[config.mk]
export PLATFORM = asap7
export DESIGN_NAME = cn_state_loader
export DESIGN_NICKNAME = d
export VERILOG_FILES = /design/src/rtl/cn_state_loader.sv
export SDC_FILE = /design/constraint.sdc
export NUM_CORES = 2
export LEC_CHECK = 0
export BUFFER_PORTS_ARGS = -buffer_cell BUFx3_ASAP7_75t_R
export CAP_MARGIN = 5
export CORE_AREA = 1 1 56.5 56.7
export CORNER = TC
export DETAILED_ROUTE_END_ITERATION = 16
export DIE_AREA = 0 0 57.5 57.7
export PLACE_DENSITY = 0.6
export SYNTH_ARGS = -nofsm -noshare
export SYNTH_HDL_FRONTEND = slang
export SYNTH_SLANG_ARGS = --single-unit
[constraint.sdc]
# times in ps, capacitances in fF
create_clock -name clk -period 345 [get_ports clk]
set_input_delay 0 -clock clk [delete_from_list [all_inputs] [get_ports clk]]
set_output_delay 0 -clock clk [all_outputs]
set_load 0.5 [all_outputs]
[src/rtl/cn_state_loader.sv]
// cn_state_loader: input-side driver for the CryptoNight core.
//
// Packs 25 host words (64 bits each) into a 1600-bit Keccak state. Each state is then issued
// to the core as one job, tagged with an incrementing 8-bit nonce. The loader counts jobs
// issued but not yet returned and stops issuing while MAX_INFLIGHT jobs are outstanding.
//
// Optional feature macro: CN_LOADER_NONCE_CHECK_EN
//   Defined: returned nonces must come back in issue order. Any out-of-order return, or a
//   return with nothing outstanding, sets err_nonce.
//   Undefined: err_nonce is tied to 0 and done_nonce is ignored.
//
// Ports:
//   clk, rstn         clock, asynchronous active-low reset
//   s_data/s_valid/s_last/s_ready   host word stream (s_last marks word 24)
//   m_state/m_nonce/m_valid/m_ready job handshake to the core
//   done_in/done_nonce              job completion pulse and nonce from the core
//   err_clr           clears the sticky error flags
//   inflight          jobs issued and not yet returned
//   err_framing       sticky: s_last was misplaced within a state
//   err_nonce         sticky: a job came back out of order
module cn_state_loader #(
  parameter int unsigned MAX_INFLIGHT = 4,
  parameter int unsigned CNT_W        = 8
) (
  input  logic             clk,
  input  logic             rstn,
  input  logic [63:0]      s_data,
  input  logic             s_valid,
  input  logic             s_last,
  output logic             s_ready,
  output logic [1599:0]    m_state,
  output logic [7:0]       m_nonce,
  output logic             m_valid,
  input  logic             m_ready,
  input  logic             done_in,
  input  logic [7:0]       done_nonce,
  input  logic             err_clr,
  output logic [CNT_W-1:0] inflight,
  output logic             err_framing,
  output logic             err_nonce
);

  typedef enum logic {StFill, StIssue} state_e;

  state_e             state_q, state_d;
  logic [4:0]         idx_q, idx_d;
  logic               s_ready_q;
  logic [1599:0]      state_buf_q;
  logic [7:0]         nonce_q, nonce_d;
  logic [CNT_W-1:0]   inflight_q, inflight_d;
  logic               err_framing_q, err_framing_d;
  logic               word_acc, word_we, framing_hit, xfer, done_eff, full;

  // Gating uses the registered count, so a same-cycle done_in cannot unblock issue.
  assign full     = (inflight_q == CNT_W'(MAX_INFLIGHT));
  assign m_valid  = (state_q == StIssue) && !full;
  assign xfer     = m_valid && m_ready;
  assign word_acc = s_valid && s_ready_q && (state_q == StFill);
  assign done_eff = done_in && (inflight_q != '0);

  always_comb begin
    state_d     = state_q;
    idx_d       = idx_q;
    nonce_d     = nonce_q;
    word_we     = 1'b0;
    framing_hit = 1'b0;
    unique case (state_q)
      StFill: begin
        if (word_acc) begin
          if (s_last && (idx_q == 5'd24)) begin
            word_we = 1'b1;
            idx_d   = '0;
            state_d = StIssue;
          end else if (s_last || (idx_q == 5'd24)) begin
            // Misframed word is dropped; restart the state from word 0.
            framing_hit = 1'b1;
            idx_d       = '0;
          end else begin
            word_we = 1'b1;
            idx_d   = idx_q + 5'd1;
          end
        end
      end
      StIssue: begin
        if (xfer) begin
          state_d = StFill;
          nonce_d = nonce_q + 8'd1;
        end
      end
      default: state_d = StFill;
    endcase
  end

  always_comb begin
    inflight_d = inflight_q;
    case ({xfer, done_eff})
      2'b10:   inflight_d = inflight_q + CNT_W'(1);
      2'b01:   inflight_d = inflight_q - CNT_W'(1);
      default: inflight_d = inflight_q;
    endcase
  end

  // A new error takes priority over a same-cycle clear.
  assign err_framing_d = (err_framing_q && !err_clr) || framing_hit;

  always_ff @(posedge clk or negedge rstn) begin
    if (!rstn) begin
      state_q       <= StFill;
      idx_q         <= '0;
      s_ready_q     <= 1'b0;
      state_buf_q   <= '0;
      nonce_q       <= '0;
      inflight_q    <= '0;
      err_framing_q <= 1'b0;
    end else begin
      state_q       <= state_d;
      idx_q         <= idx_d;
      s_ready_q     <= (state_d == StFill);
      nonce_q       <= nonce_d;
      inflight_q    <= inflight_d;
      err_framing_q <= err_framing_d;
      if (word_we) state_buf_q[{idx_q, 6'd0} +: 64] <= s_data;
    end
  end

`ifdef CN_LOADER_NONCE_CHECK_EN
  logic [7:0] exp_nonce;
  logic       nonce_hit;
  logic       err_nonce_q;

  // Oldest outstanding job, given in-order return.
  assign exp_nonce = nonce_q - 8'(inflight_q);
  assign nonce_hit = done_in && ((inflight_q == '0) || (done_nonce != exp_nonce));

  always_ff @(posedge clk or negedge rstn) begin
    if (!rstn) err_nonce_q <= 1'b0;
    else       err_nonce_q <= (err_nonce_q && !err_clr) || nonce_hit;
  end

  assign err_nonce = err_nonce_q;
`else
  logic unused_done_nonce;
  assign unused_done_nonce = ^done_nonce;
  assign err_nonce         = 1'b0;
`endif

  assign s_ready     = s_ready_q;
  assign m_state     = state_buf_q;
  assign m_nonce     = nonce_q;
  assign inflight    = inflight_q;
  assign err_framing = err_framing_q;

endmodule
# Word level (Yosys, flattened, before mapping)
# Index checks and enable logic that the tools add are counted.
[word_totals]
regBits = 1624
input_bits = 79
output_inout_bits = 1620
word_cells = 51
[op_classes]
add_sub_neg = 5
eq_ne = 4
shifts = 2
muxes = 16
bitwise = 2
reduce_logical = 15
[op_table]
columns = ["op", "n"]
rows = [
  ["1600-bit bitwise mux", 1],
  ["64-bit by 13-bit variable shift with 1600-bit output (first input constant)", 1],
  ["64-bit by 13-bit indexed part select with 1600-bit output", 1],
  ["8-bit by 1-bit adder with 8-bit output (second input constant)", 2],
  ["8-bit one-hot mux with 2 select lines", 1],
  ["11-bit negator with 13-bit output", 1],
  ["1-bit 2-to-1 mux", 11],
  ["5-bit 2-to-1 mux", 2],
  ["8-bit by 3-bit == test with 1-bit output (second input constant)", 1],
  ["8-bit nonzero test", 1],
  ["8-bit by 1-bit subtractor with 8-bit output (second input constant)", 1],
  ["1-bit logical AND", 7],
  ["5-bit by 1-bit adder with 5-bit output (second input constant)", 1],
  ["5-bit == test (second input constant)", 1],
  ["2-bit AND reduction", 2],
  ["2-bit by 1-bit == test with 1-bit output (second input constant)", 1],
  ["2-bit == test (second input constant)", 1],
  ["1-bit logical NOT", 2],
  ["1-bit logical OR", 2],
  ["1-bit NOT", 2],
  ["1-bit one-hot mux with 2 select lines", 1],
  ["2-bit nonzero test", 1],
]

# Longest topological paths before layout
[depth]
depth_word = 7
depth_mapped = 10
ltp_nobuf = 9

# Worst setup path after synthesis
# OpenSTA, ideal clock, no wires.
[synth_timing]
path_kind = "reg2reg"
start = "reg inflight_q[1], in the netlist inflight[1]"
end = "reg inflight_q[6], in the netlist inflight[6]"
setup_time_ps = 18.9
arrival_time_ps = 377.7
t_required_ps = 326.1
setup_slack_ps = -51.6
path_stages_with_launch = 11
path_buffers = 1
synth_period_minus_slack_ps = 396.6
cell_sequence = "DFFASRHQNx1 > BUFx2 > AND5x1 > AO211x2 > NAND2x1 > INVx1 > FAx1 > OR5x1 > AO21x1 > AO22x1 > XNOR2x2"
[synth_between]
elab_chain_len = 6
elab_cells_between_ends = 12
cone_classes = "add/sub: 2; eq/ne: 3; mux: 1; reduce/logical: 6"
[synth_rtl]
columns = ["element", "line", "text"]
rows = [
  ["start, declared", "50", "logic [CNT_W-1:0] inflight_q, inflight_d;"],
  ["start signal, assigned", "120", "inflight_q <= inflight_d;"],
  ["8-bit by 3-bit == test with 1-bit output", "55", "assign full = (inflight_q == CNT_W'(MAX_INFLIGHT));"],
  ["1-bit logical NOT", "56", "assign m_valid = (state_q == StIssue) && !full;"],
  ["1-bit logical AND", "56", ""],
  ["1-bit logical AND", "57", "assign xfer = m_valid && m_ready;"],
  ["2-bit by 1-bit == test with 1-bit output / 2-bit == test (equally long branches)", "96", "case ({xfer, done_eff})"],
  ["8-bit one-hot mux with 2 select lines / 2-bit nonzero test (equally long branches)", "n/a", ""],
]
# Parallel ways exist; a longest one is shown, timed or not.
# A chain may end at the register's enable or synchronous reset.

# Worst setup path in the final report
[layout_timing]
start = "reg idx_q[2]"
end = "reg state_buf_q[703], in the netlist m_state[703]"
[layout_between]
elab_chain_len = 6
elab_cells_between_ends = 11
cone_classes = "add/sub: 1; eq/ne: 1; shift: 2; mux: 5; reduce/logical: 2"
[layout_rtl]
columns = ["element", "line", "text"]
rows = [
  ["start, declared", "46", "logic [4:0] idx_q, idx_d;"],
  ["start signal, assigned", "117", "idx_q <= idx_d;"],
  ["branches (longest 6 deep; another with 11-bit negator with 13-bit output)", "n/a", ""],
  ["end signal, assigned by index", "122", "if (word_we) state_buf_q[{idx_q, 6'd0} +: 64] <= s_data;"],
  ["end, declared", "48", "logic [1599:0] state_buf_q;"],
]
# Several ways; the timed one is not identified.

==> results.py <==
metrics = {
    "clock_network": {
        "clk_pin_slew_ps": 16,
        "clkLatencyLatePin_ps": 123,
        "numCtsBuffers": 97,
        "cts.path.max_buffers": 4,
        "cts_tree": "built",
        "clock-sinks": 1624,
        "root_buffer": "BUFx16f",
        "cts-htree-levels": 3,
    },
    "grt": {
        "grt_pass1_vias": 80630,
        "grt_pass1_wl_mm": 68.60,
        "grt-ovfl-total": 0,
        "grt_max_degree": 115,
        "grt_util_all_layers_pct": 18.46,
    },
    "setup_path": {
        "crit_chain": "BUFx3 > BUFx6f > NAND3x2 > OR4x1 > BUFx3 > BUFx3 > AND5x2 > BUFx12f > BUFx3 > BUFx12f > AND4x1 > AO21x2",
        "critPathSlowestCell": "DFFASRHQNx1",
        "path_class": "reg -> reg",
        "startpoint_type": "flop",
        "critical_path.most_common_cell": "BUFx3",
        "max_stage_delay_ps": 71,
        "cp.arrival_ps": 492,
        "cp_max_fo": 8,
        "crit_required_ps": 445,
        "crit_family": "buffers and inverters",
        "timing.critical_path.buf_inv": 7,
        "cp-end-kind": "flop",
    },
    "detailed_routing": {
        "dr_wl_m4_mm": 11.15,
        "first_iter_violations": 2882,
        "vias_per_cell": 8.283,
        "drtAntennaViolNets": 0,
        "vias": 100100,
        "first_pass_iters": 6,
        "m3WireLength_mm": 24.52,
        "finalWirelength_mm": 53.57,
        "wl_per_cell_um": 4.434,
        "m2Wirelength_mm": 15.46,
        "drc_errors": 0,
    },
    "floorplanning": {
        "start_util_pct": 35.56,
        "rows": 206,
        "coreArea_um2": 3085,
        "die_x_um": 57.50,
        "die_h_um": 57.70,
        "num_io_pins": 1699,
        "die-area_um2": 3318,
    },
    "yosys": {
        "synth_warnings": 1,
        "ys_ff_latch": 1624,
        "ys.flop_type": "DFFASRHQNx1",
        "syn_avg_cell_area_um2": 0.1439,
        "synthArstFlopShare_pct": 100.0,
        "ys_seq_area_share_pct": 56.12,
        "yosys.area.top_type_share_pct": 56.12,
        "syn_area_um2": 1097,
        "synth_top_area_cell": "DFFASRHQNx1",
        "syn_inst": 7625,
        "yosys-top-cells-area": "DFFASRHQNx1, AO21x1, INVx1",
        "ys_types": 38,
    },
    "sta": {
        "rsz0062_at_grt": "true",
        "worst_pin_slew_ps": 291.2,
        "slew_headroom_pct": 9.007,
        "period_share_pct": 113.5,
        "finalClockSkew_ps": 13.01,
        "setup_ws_ps": -46.53,
        "period_minus_slack_ps": 391.5,
        "setup_viol": 1563,
        "fmax_mhz": 2554,
        "slew_viol_final": 0,
        "hold_viol": 0,
    },
    "place": {
        "globalplace.congestion": 0.6310,
        "dp_slack_ps": -35.21,
        "placement.io_buffers": 1689,
        "dpl_cell_area_um2": 1347,
        "dpl.hpwl_mm": 38.66,
    },
    "finish": {
        "fin_area_um2": 1455,
        "drive_above_1_share_pct": 33.39,
        "areaGrowthSynthToFinish_pct": 32.65,
        "multi_input_area_um2": 351.4,
        "n_fill_cell": 15510,
        "diodes": 0,
        "finish.utilization_pct": 47.17,
        "fin_nets": 11470,
        "seq_area_um2": 615.6,
    },
    "job": {
        "cap_violations": 0,
    },
    "status": {
        "violations": "negative setup slack",
        "status": "complete, but fails checks",
    },
    "pwr": {
        "cellLeakagePower_nw": 1336,
        "peakVddDrop_mv": 7.171,
        "pwr_density_cell_nw_per_um2": 15640,
    },
    "worst_hold_path": {
        "hold_class": "in -> reg",
    },
}
layout by cell type (no fill, tap or decap), types with 134 or more instances in the layout:
cell	Yosys	routed
BUFx3	126	2052
INVx1	1691	1688
DFFASRHQNx1	1624	1624
TIEHIx1	1	1624
AO21x1	883	881
AND4x1	485	483
OA21x2	424	424
AND3x1	347	343
BUFx2	575	333
BUFx6f	18	264
AOI21x1	252	252
AO21x2	203	205
NAND2x1	185	182
AND2x2	180	175
AND5x1	157	153
OR4x1	138	134
report_power, final:
part           total (mW)  internal (mW)  switching [mW]
Combinational        10.3           4.63            5.71
Clock                5.45           3.26            2.19
Sequential           6.97           6.35           0.616
area by class of cell:
cell class	instances	area share [%]
Clock buffer	142	3.410
Clock inverter	32	0.3126
Inverter	1693	5.096
Multi-Input combinational cell	3575	24.15
Sequential cell	1624	42.31
Tap cell	620	1.243
Tie cell	1625	4.885
Timing Repair Buffer	2771	18.59
state kept, by name, indices dropped and copies added, names as in the netlist:
| signal | count |
|---|---|
| m_state | 1600 |
| inflight | 8 |
| m_nonce | 8 |
| idx_q | 5 |
| err_framing | 1 |
| s_ready | 1 |
| state_q | 1 |
worst register-to-register path: cells and delay by family (launching register included):
family | cells | stage delay, ps
simple gates | 4 | 119
flops | 1 | 71
compound gates | 1 | 19
buf+inv | 7 | 161
what timing repair did:
item / CTS / global route
endpoints found under the setup margin: 1417 / 1581
hold buffers: 324 / 0
endpoints found under the hold margin: 3043 / 0
pin swaps: 41 / 48
cloned: 49 / 17
gates resized for setup: 206 / 90
setup buffers: 45 / 36
per-stage QoR:
| stage | total power [mW] | hold WS (ps) | std cells | setup TNS [ps] |
|---|---|---|---|---|
| final | 22.75 | 12.81 | 12080 | -38363 |
| after global routing | 23.14 | 10.59 | 12080 | -48814 |
| after CTS | 22.39 | 0.2514 | 12030 | -24615 |
| after detailed placement | 16.51 | 2.817 | 11440 | -16700 |
| after global placement | 16.45 | 1.186 | 11440 | -17174 |
| after floorplan | 12.02 | -21.16 | 9248 | -19.62 |
final timing paths:
kind | startpoint | to | slack [ps] | cells past startpoint
worst max-delay path | idx_q[2] | m_state[703] | -47 | 12
worst min-delay path | s_data[28] | m_state[1052] | 13 | 5
worst max register to register | idx_q[2] | m_state[703] | -47 | 12
worst min register to register | m_state[884] | m_state[884] | 57 | 1
max in group asynchronous | rstn | m_state[326] | 117 | 8
min in group asynchronous | rstn | m_state[903] | 53 | 7
synthesized netlist by cell type, drive strengths merged, types with 2 or more instances:
master	number
AND3	347
INV	1693
BUF	731
AOI21	252
AO22	21
NAND3	2
AND5	157
NAND2	192
DFFASRHQN	1624
NOR2	121
AO21	1086
OR4	138
XNOR2	21
OR2	6
AND4	485
OAI21	58
OR5	34
AND2	180
OR3	44
OA21	424
OAI22	2
layer usage:
metal | vias up | GRT usage, %
M7 | - | 0
M6 | 2 | 0.2904
M5 | 39 | 4.631
M4 | 1669 | 12.55
M3 | 11940 | 35.66
M2 | 55920 | 38.43
M1 | 30500 | -
logic make-up after synthesis:
family | Yosys count | share of synthesized area [%]
adders and majority gates | 1 | 0.01861
other | 2 | 0.007975
AOI/OAI and AO/OA | 1847 | 16.53
DFF | 1624 | 56.12
buffers and inverters | 2424 | 12.01
xor gates and xnor gates | 21 | 0.3070
and+or+nand+nor | 1706 | 15.00
(Power assumes the default switching activity.)
